==> src/rtl/stream_avg.sv <==
// rtl/stream_avg.sv - N-sample window averager with held result register; define AVG_ROUND_EN for round-half-up output
module stream_avg #(
    parameter int WIDTH = 5,
    parameter int LOG2N = 2
) (
    input  logic             clk,
    input  logic             rst_n,
    input  logic             in_vld,
    input  logic [WIDTH-1:0] in_data,
    input  logic             in_ovflw,
    input  logic             clr,
    output logic             out_vld,
    input  logic             out_rdy,
    output logic [WIDTH-1:0] out_avg,
    output logic             out_ovf,
    output logic             out_lost,
    output logic             busy
);

    localparam int AW = WIDTH + LOG2N;

    typedef enum logic {IDLE, ACC} state_t;

    state_t           state;
    state_t           state_nxt;
    logic [AW-1:0]    acc;
    logic [LOG2N-1:0] cnt;
    logic             win_ovf;
    logic             last;
    logic             done;
    logic [AW-1:0]    sum;
    logic [AW-1:0]    rsum;

    assign sum  = acc + {{LOG2N{1'b0}}, in_data};
    assign last = (cnt == {LOG2N{1'b1}});

`ifdef AVG_ROUND_EN
    localparam logic [AW-1:0] HALF = AW'(1) << (LOG2N - 1);
    // Max sum plus half an LSB still stays below N*2^WIDTH, so no carry out
    assign rsum = sum + HALF;
`else
    assign rsum = sum;
`endif

    always_ff @(posedge clk) begin
        if (!rst_n) begin
            state <= IDLE;
        end else begin
            state <= state_nxt;
        end
    end

    always_comb begin
        state_nxt = state;
        if (clr) begin
            state_nxt = IDLE;
        end else if (in_vld) begin
            case (state)
                IDLE:    state_nxt = ACC;
                ACC:     state_nxt = last ? IDLE : ACC;
                default: state_nxt = IDLE;
            endcase
        end
    end

    always_comb begin
        busy = (state == ACC);
        done = (state == ACC) && in_vld && last && !clr;
    end

    always_ff @(posedge clk) begin
        if (!rst_n) begin
            acc      <= '0;
            cnt      <= '0;
            win_ovf  <= 1'b0;
            out_vld  <= 1'b0;
            out_avg  <= '0;
            out_ovf  <= 1'b0;
            out_lost <= 1'b0;
        end else begin
            if (clr) begin
                acc     <= '0;
                cnt     <= '0;
                win_ovf <= 1'b0;
            end else if (in_vld) begin
                if (state == IDLE) begin
                    acc     <= {{LOG2N{1'b0}}, in_data};
                    cnt     <= LOG2N'(1);
                    win_ovf <= in_ovflw;
                end else if (last) begin
                    acc     <= '0;
                    cnt     <= '0;
                    win_ovf <= 1'b0;
                end else begin
                    acc     <= sum;
                    cnt     <= cnt + LOG2N'(1);
                    win_ovf <= win_ovf | in_ovflw;
                end
            end

            // A fresh result always wins the output register; an unaccepted one is reported lost
            if (done) begin
                out_avg <= rsum[AW-1:LOG2N];
                out_ovf <= win_ovf | in_ovflw;
                out_vld <= 1'b1;
                if (out_vld && !out_rdy) begin
                    out_lost <= 1'b1;
                end
            end else if (out_rdy) begin
                out_vld <= 1'b0;
            end
        end
    end

endmodule

==> config.mk <==
export PLATFORM = ihp-sg13g2
export DESIGN_NAME = stream_avg
export DESIGN_NICKNAME = d
export VERILOG_FILES = /design/src/rtl/stream_avg.sv
export SDC_FILE = /design/constraint.sdc
export NUM_CORES = 1
export LEC_CHECK = 0
export ABC_AREA = 1
export BUFFER_PORTS_ARGS = -buffer_cell sg13g2_buf_2
export CAP_MARGIN = 10
export CORE_AREA = 22 22 85 88
export CTS_CLUSTER_SIZE = 7
export DETAILED_ROUTE_END_ITERATION = 6
export DIE_AREA = 0 0 107 110
export MAX_ROUTING_LAYER = Metal4
export PLACE_DENSITY = 0.72
export REMOVE_ABC_BUFFERS = 1
export SLEW_MARGIN = 0
export SYNTH_ARGS = -nofsm -noshare
export SYNTH_HDL_FRONTEND = slang
export SYNTH_SLANG_ARGS = --single-unit
==> constraint.sdc <==
create_clock -name clk -period 1 [get_ports clk]
set_input_delay 0.05 -clock clk [delete_from_list [all_inputs] [get_ports clk]]
set_output_delay 0.05 -clock clk [all_outputs]
set_load 0.02 [all_outputs]
==> results of run 1 <==
[where the power goes]
part	internal [uW]	total [uW]	switching, uW
combinational	45.7	117	71.4
clock	103	277	174
sequential	1040	1040	5.79
[state kept, by name, summed over array words and instances (netlist names)]
signal    cells
acc           7
out_ovf       1
out_vld       1
out_lost      1
cnt           2
busy          1
out_avg       5
win_ovf       1
[cell type report]
cell class / instances / area, um^2
clock buffer: 5 / 45.4
clock inverter: 1 / 5.44
sequential: 19 / 934
multi-input combinational: 81 / 815
inverter: 14 / 76.2
timing repair buffer: 43 / 367
tie: 19 / 138
fill: 234 / 1660
[through the flow]
| step | total power, uW | TNS (ps) | instance area [um^2] | std cells | worst slack [ps] |
|---|---|---|---|---|---|
| floorplan | 1120 | -1200 | 1930 | 133 | -221 |
| global placement | 1160 | -1.29 | 2260 | 173 | -1.29 |
| detailed placement | 1170 | -232 | 2260 | 173 | -47.2 |
| CTS | 1430 | -261 | 2340 | 182 | -58.5 |
| global route | 1490 | -1320 | 2380 | 182 | -214 |
| finish | 1440 | -540 | 2380 | 182 | -124 |
[layer usage]
layer | global-route usage [%] | share of wire [%]
Metal5 | - | 0
Metal4 | 0 | 4.5
Metal3 | 6.18 | 37
Metal2 | 13.9 | 58
[synthesized netlist by cell type (all sizes together)]
cell type / instances
nand3: 3
a221oi: 3
nand2: 22
buf: 2
a22oi: 4
nor2: 9
o21ai: 9
tiehi: 1
xor2: 7
nand2b: 2
and3: 1
a21oi: 15
nor3: 3
nor2b: 1
a21o: 2
inv: 14
dfrbpq: 19
[worst max path at each step]
stage               startpoint    endpoint  cells after the start
CTS                     acc[1]      acc[6]                     12
floorplan                 busy     out_ovf                      6
global placement        acc[0]      acc[5]                     11
detailed placement      acc[1]  out_avg[3]                     11
global route            acc[0]      acc[6]                     12
finish                  acc[0]      acc[6]                     11
[layout by cell type, fill, tap and decap left out, drive strengths merged]
cell type  count
buf           48
nand2         22
tiehi         19
dfrbpq        19
inv           15
a21oi         15
o21ai          9
nor2           9
xor2           7
a22oi          4
nand3          3
a221oi         3
nor3           3
nand2b         2
a21o           2
and3           1
nor2b          1
[worst max-delay path: stages, from the launching register on]
cell and delay, ps:
dfrbpq_2 200, nand2_2 40, o21ai_1 130, nand2_1 100
nand2_2 50, nand2_2 50, nand2_2 40, nand2_2 50
nand2_2 50, nand3_1 150, nand3_1 90, a21oi_1 60
[repair_timing]
item / CTS / global route
setup endpoints to repair: 10 / 11
pin swaps: 3 / 5
endpoints found under the hold margin: 0 / 0
setup buffers: 4 / 2
resized for setup: 4 / 8
[logic make-up after synthesis]
group	after synthesis	share of synthesized area, %
compound gates	33	18.5
xor+xnor	7	5.61
buf+inv	16	5.01
flops	19	51.4
other cells	1	0.401
simple gates	41	19.0
==> key figures, run 1 <==
Outcome
  – Status: finished, violations left
  – Violated checks: negative setup slack

Power
  – Maximum vdd drop: about 3.5 mV
  – Pleak: around 0.11 uW
  – Power Dens Cells: 603 nW/um^2

STA
  – Hold Fails Final Rpt: 0
  – WHS: 45.2 ps
  – Slew Viols, Final: 0
  – Relative slew slack: 91.9%
  – Unrepaired setup endpoints after global routing: true
  – # setup viols final: 6
  – Layout Skew: 8.86 ps
  – Fmax: around 890 MHz
  – Period utilisation layout: 112%
  – Slack of the critical path: -124 ps
  – Pins over their fanout limit: 0
  – Least-Margin Pin Slew: between 200 and 250 ps
  – Tmin final: between 1000 and 1500 ps

Placement
  – Port-buffer cells: 19
  – GP Congestion: around 0.57
  – Detailed-placement wirelength estimate: 2860 um

Global route
  – Largest net degree at the start of global routing: 9
  – Initial antenna violation count: 0
  – Gr usage total: 6.65%
  – Vias in the first global route: 1003
  – First-pass GRT wire length: 5990 um
  – Grt ovf: 0

Detailed routing
  – Routed vias/inst: 5.20
  – DR iter-0 viols: 70
  – Drc violations: 0
  – Metal2 Routed Length: 2180 um
  – Metal3 Routed Length: 1400 um
  – Antenna Nets Post-Route: 0
  – Drt total wl: 3750 um
  – WL/cell: about 21 um
  – 1st-pass router iterations: 4
  – Via count: 947
  – Metal4 wire len: 168 um

Clocking
  – CTS sink cnt: 19
  – CTS clk-pin slew, worst paths: 60 ps
  – Clock tree from TritonCTS: done
  – Num CTS Buffers: 5
  – Cts hold-fix bufs: 0
  – Worst-skew pair later-pin latency: 200 ps
  – Clock buffer depth: 2
  – Root buffer cell: buf_2
  – H-tree Lvls: 2

Floorplanning
  – Die height: 110 um
  – Site row count: 17
  – Chip Width: 107 um
  – TAP cells: 0
  – Initial Utilization: 44.8%
  – Die area: 11800 um^2
  – Ports: 20
  – Core area: around 4000 um^2

Finish
  – Layout area overhead: 31.5%
  – Final net count: 194
  – Share of layout cells above drive strength 1: 24.2%
  – Post-layout util: 58.9%
  – Antenna diode count: 0

Logic synthesis
  – Synth area leader: dfrbpq_1
  – Area contributors post-synth: dfrbpq_1, a21oi_1, nand2_1
  – Post-synth cell types: 19
  – YS warnings: 1
  – Part of the Yosys area used for sequential elements: about 51%
  – Post-synthesis cell count: 117
  – Syn Std Cell Area: 1810 um^2
  – Flops & latches, synth: 19
  – Synthesized area per cell: 15.5 um^2
  – Top-area cell type share of the netlist area: 51.4%

Min path
  – Hold path cells: 2
  – Worst Hold Path EP: cnt[1]
  – Min-delay worst type: in2reg
  – Hold Crit Start: in_vld

Worst setup path
  – Critical path fanouts, max: 3
  – Reg2Reg Launch Point: acc[0]
  – Crit path required time: around 1100 ps
  – Reg2Reg Setup Slack: -120 ps
  – Arr. time, crit path: 1210 ps
  – CP endpoint kind: flop
  – Setup CP Type: reg2reg
  – Worst flop-to-flop path endpoint: acc[6]
  – FF-to-FF path depth: 11
  – Critical Path Start Type: flop

Flow run
  – Max Cap Viol: 0
Note: power is estimated with default switching activity, not from simulation.
==> inputs of run 2 (changes only) <==
--- a/config.mk
+++ b/config.mk
@@ -9,6 +9,7 @@
 export BUFFER_PORTS_ARGS = -buffer_cell sg13g2_buf_2
 export CAP_MARGIN = 10
 export CORE_AREA = 22 22 85 88
+export CTS_BUF_LIST = sg13g2_buf_16
 export CTS_CLUSTER_SIZE = 7
 export DETAILED_ROUTE_END_ITERATION = 6
 export DIE_AREA = 0 0 107 110
==> run 2 against run 1 <==
  * The flow still finishes with violations (negative setup slack)
  * Largest cell class unchanged
  * Die area stayed put
  * Worst setup slack better by 30 ps
  * Highest routed layer unchanged
  * Global-route usage rose by 0.14 points
  * Register-to-register slack gained 30 ps
  * First-iteration DRC count shrank 8.6%
  * Via count fell by 0.32%
  * Wire length is essentially flat
  * Maximum frequency grew 2.7%
==> key figures, run 2 (synthesis gave the netlist of run 1 again) <==
Finish
  – Share of layout cells above drive strength 1: 24.5%
  – Layout area overhead: 41.7%
  – Antenna diode count: 0
  – Final net count: 196
  – Most frequent cells in the layout: buf_1, buf_2, tiehi
  – Biggest registers after layout: acc x7, out_avg x5, cnt x2
  – Final instance area: between 2000 and 3000 um^2
  – Commonest non-fill, non-tap cell in the layout: buf_1
  – Largest register FFs: 7
  – Most flops, register: acc

Flow run
  – Max Cap Viol: 0

Global route
  – Largest net degree at the start of global routing: 9
  – Grt ovf: 0
  – Vias in the first global route: 1006
  – Initial antenna violation count: 0
  – First-pass GRT wire length: 6020 um
  – Gr usage total: 6.78%

Detailed routing
  – Drc violations: 0
  – WL/cell: around 20 um
  – Via count: 944
  – 1st-pass router iterations: 4
  – Drt total wl: ~3800 um
  – Metal2 Routed Length: 2290 um
  – Antenna Nets Post-Route: 0
  – DR iter-0 viols: 64
  – Routed vias/inst: slightly above 5
  – Metal3 Routed Length: 1370 um
  – Metal4 wire len: between 90 and 100 um

Placement
  – Port-buffer cells: 19
  – Detailed-placement wirelength estimate: between 2000 and 3000 um
  – Post-DP Area: 2260 um^2
  – GP Congestion: 0.568

STA
  – Period utilisation layout: 109%
  – Slack of the critical path: -94.3 ps
  – Slew Viols, Final: 0
  – Relative slew slack: between 90 and 100%
  – Hold Fails Final Rpt: 0
  – WHS: ~130 ps
  – Pins over their fanout limit: 0
  – Fmax: 914 MHz
  – Least-Margin Pin Slew: 208 ps
  – # setup viols final: 6
  – Tmin final: roughly 1100 ps
  – Layout Skew: 0.594 ps
  – Unrepaired setup endpoints after global routing: true

Worst setup path
  – CP endpoint kind: flop
  – Arr. time, crit path: ~1100 ps
  – Critical Path Start Type: flop
  – Reg2Reg Launch Point: acc[1]
  – Crit path required time: 1010 ps
  – Setup CP Type: reg2reg
  – FF-to-FF path depth: 11
  – Critical Path Start: acc[1]
  – Critical path fanouts, max: 3

Outcome
  – Violated checks: negative setup slack
  – Status: finished, violations left

Min path
  – Hold Crit Start: in_vld
  – Min-delay worst type: in2reg
  – Hold path cells: 2

Clocking
  – CTS sink cnt: 19
  – Num CTS Buffers: 5
  – Root buffer cell: buf_16
  – CTS clk-pin slew, worst paths: 20 ps
  – Worst-skew pair later-pin latency: 130 ps
  – Clock tree from TritonCTS: done
  – Clock buffer depth: 2
  – Cts hold-fix bufs: 0
  – H-tree Lvls: 2

Floorplanning
  – Initial Utilization: 44.8%
  – TAP cells: 0
  – Chip Width: 107 um
  – Die area: 11800 um^2
  – Ports: 20
  – Core area: 4040 um^2
  – Die height: 110 um
  – Site row count: 17

Power
  – PnR Total Power: 2150 uW
  – Pleak: 0.106 uW
  – Power Dens Cells: around 840 nW/um^2
  – Maximum vdd drop: approximately 9.4 mV
-- run 2: layout make-up --
cell class                      instances  area [um^2]
Sequential cell                        19          934
Multi-Input combinational cell         81          818
Clock inverter                          1         5.44
Clock buffer                            5          227
Inverter                               14         76.2
Tie cell                               19          138
Fill cell                             213         1480
Timing Repair Buffer                   45          367
-- run 2: report_power, final --
group | internal, uW | switching, uW
combinational | 46.9 | 73.1
clock | 729 | 251
sequential | 1050 | 5.85
total | 1820 | 330
-- run 2: per-stage QoR --
step | setup slack [ps] | utilization, % | instances | setup TNS, ps
2_1_floorplan | -221 | - | 133 | -1200
3_3_place_gp | -1.29 | 55.8 | 173 | -1.29
3_5_place_dp | -47.2 | 55.8 | 173 | -232
4_1_cts | -59.6 | 62.8 | 183 | -206
5_1_grt | -194 | 63.5 | 184 | -1060
6_report | -94.3 | 63.5 | 184 | -405
-- run 2: layer usage --
| metal | part of all wire, % | track usage [%] | vias to the layer above |
|---|---|---|---|
| Metal5 | 0 | - | - |
| Metal1 | - | - | 524 |
| Metal2 | 61 | 14.4 | 405 |
| Metal4 | 2.5 | 0 | 0 |
| Metal3 | 36 | 6.15 | 15 |
-- run 2: what timing repair did --
action                                  CTS  global route
gates resized for setup                   6             5
pin swaps                                 2             6
gates cloned                              0             0
setup buffers                             4             4
endpoints found under the setup margin    9            11
-- run 2: final timing paths --
| path | slack [ps] | end |
|---|---|---|
| min reg2reg | 300 | out_lost |
| max | -90 | acc[5] |
| max reg2reg | -90 | acc[5] |
| min | 130 | cnt[1] |
-- run 2: critical path: stages (launching register included) --
cell and delay (ps):
dfrbpq_2 190, nor2_2 40, o21ai_1 130, nand2_1 90, nand2_2 50, nand2_2 50
nand2_2 40, nand2_2 50, nand2_2 50, xor2_1 150, nand2_2 80, a21oi_2 60
==> inputs of run 3 (changes only) <==
--- a/config.mk
+++ b/config.mk
@@ -14,7 +14,7 @@
 export DETAILED_ROUTE_END_ITERATION = 6
 export DIE_AREA = 0 0 107 110
 export MAX_ROUTING_LAYER = Metal4
-export PLACE_DENSITY = 0.72
+export PLACE_DENSITY = 0.69
 export REMOVE_ABC_BUFFERS = 1
 export SLEW_MARGIN = 0
 export SYNTH_ARGS = -nofsm -noshare
==> constraint.sdc (replaced) <==
create_clock -name clk -period 1.1 [get_ports clk]
set_input_delay 0.055 -clock clk [delete_from_list [all_inputs] [get_ports clk]]
set_output_delay 0.055 -clock clk [all_outputs]
set_load 0.02 [all_outputs]
==> run 3 against run 2 <==
  * The flow now finishes without violations
  * Clock skew increased by 0.55 ps
  * Sequential power shrank 9%
  * Die area stayed put
  * Hold slack got worse by 3.1 ps
  * Non-clock buffer count decreased by 12
  * Global-route usage down 1.3 points
  * Combinational power fell by 20%
  * Worst setup slack better by 120 ps
  * Via count fell by 9.7%
  * Flip-flop and latch count is the same
  * Register-to-register slack gained 120 ps
  * Critical endpoint unchanged
  * Largest power group unchanged
==> key figures, run 3 (synthesis gave the netlist of run 1 again) <==
Floorplanning
  – Core area: between 4000 and 5000 um^2
  – Ports: 20
  – TAP cells: 0
  – Die height: 110 um
  – Site row count: 17
  – Chip Width: 107 um
  – Die area: about 12000 um^2
  – Initial Utilization: between 40% and 50%

Detailed routing
  – Via count: 852
  – Drt total wl: 3050 um
  – Drc violations: 0
  – Routed vias/inst: 4.95
  – WL/cell: 17.8 um
  – Antenna Nets Post-Route: 0
  – DR iter-0 viols: 40
  – 1st-pass router iterations: 4

STA
  – Tmin final: about 1100 ps
  – Layout Skew: roughly 1.1 ps
  – Unrepaired setup endpoints after global routing: true
  – # setup viols final: 0
  – Slew Viols, Final: 0
  – WHS: 124 ps
  – Hold Fails Final Rpt: 0
  – Pins over their fanout limit: 0
  – Period utilisation layout: 97.7%
  – Fmax: 931 MHz
  – Slack of the critical path: 25.6 ps
  – Relative slew slack: 92.6%
  – Least-Margin Pin Slew: 186 ps

Clocking
  – H-tree Lvls: 2
  – Root buffer cell: buf_16
  – Clock buffer depth: 2
  – CTS sink cnt: 19
  – Worst-skew pair later-pin latency: 130 ps
  – Num CTS Buffers: 5
  – CTS clk-pin slew, worst paths: 20 ps
  – Clock tree from TritonCTS: done

Outcome
  – Status: finished clean

Power
  – PnR Total Power: slightly below 2000 uW
  – Maximum vdd drop: 10.3 mV
  – Power Dens Cells: a little under 800 nW/um^2
  – Pleak: 0.111 uW

Worst setup path
  – Setup CP Type: reg2reg
  – Critical path fanouts, max: 3
  – Arr. time, crit path: around 1100 ps
  – Critical Path Start Type: flop
  – CP endpoint kind: flop
  – Crit path required time: 1110 ps

Finish
  – Antenna diode count: 0
  – Number of fill cells: 220
  – Post-route insts no fill: 172
  – Most flops, register: acc
  – Share of layout cells above drive strength 1: 23.8%
  – Largest register FFs: 7
  – Biggest registers after layout: acc x7, out_avg x5, cnt x2
  – Final net count: 184
  – Commonest non-fill, non-tap cell in the layout: buf_2
  – Layout area overhead: 36.2%
  – Most frequent cells in the layout: buf_2, tiehi, dfrbpq_1

Placement
  – Dpl ws: 37.2 ps
  – GP Congestion: roughly 0.57
  – Detailed-placement wirelength estimate: 2420 um
  – Port-buffer cells: 19
  – Dpl cells: ~160

Global route
  – Largest net degree at the start of global routing: 9
  – Grt ovf: 0
  – Initial antenna violation count: 0
  – Vias in the first global route: 902
  – First-pass GRT wire length: ~5000 um
  – Gr usage total: 5.48%

Min path
  – Min-delay worst type: in2reg

Flow run
  – Max Cap Viol: 0
[run 3: worst paths after layout]
| kind | from | slack [ps] | depth (start not counted) | endpoint |
|---|---|---|---|---|
| setup reg to reg | acc[1] | 30 | 11 | acc[5] |
| hold reg to reg | out_lost | 290 | 2 | out_lost |
| hold / removal | in_vld | 120 | 2 | cnt[1] |
| setup / recovery | acc[1] | 30 | 11 | acc[5] |
[run 3: final cells by class]
cell class | instances | area, um^2 | share of cell area [%]
repair buffers | 33 | 278 | 11.3
multi-input cells | 81 | 809 | 32.8
flip-flops and latches | 19 | 933 | 37.8
tie cells | 19 | 138 | 5.59
clock buffers | 5 | 227 | 9.20
inverters | 14 | 76.2 | 3.09
clock inverters | 1 | 5.44 | 0.221
[run 3: per-layer routing]
metal   vias to the layer above  wire length [um]  part of all wire, %  global-route usage (%)
Metal1                      497                 -                    -                       -
Metal3                        4              1290                   42                    5.70
Metal4                        0                24                 0.79                       0
Metal5                        -                 0                    0                       -
Metal2                      351              1740                   57                    10.7
[run 3: where the power goes]
group	internal, uW	total [uW]	switching [uW]
registers	951	957	5.39
logic	36.3	95.8	59.5
clock network	663	886	223
[run 3: worst max-delay path, cell delays in order (launching register included)]
cell and delay (ps):
dfrbpq_2 190, nor2_2 40, o21ai_1 110, nand2_1 90, nand2_2 50, nand2_2 50, nand2_2 40, nand2_2 50
nand2_2 50, xor2_1 150, nand2_2 70, a21oi_2 60
[run 3: stage by stage]
stage          util (%)  area [um^2]  TNS [ps]
2_1_floorplan         -         1930      -370
3_3_place_gp       54.0         2180         0
3_5_place_dp       54.0         2180         0
4_1_cts            59.7         2410         0
5_1_grt            61.0         2470      -218
6_report           61.0         2470         0
[run 3: what timing repair did]
action / in CTS / in global routing
gates resized for setup: 0 / 8
hold buffers: 0 / 0
endpoints found under the setup margin: 0 / 9
setup buffers: 0 / 3
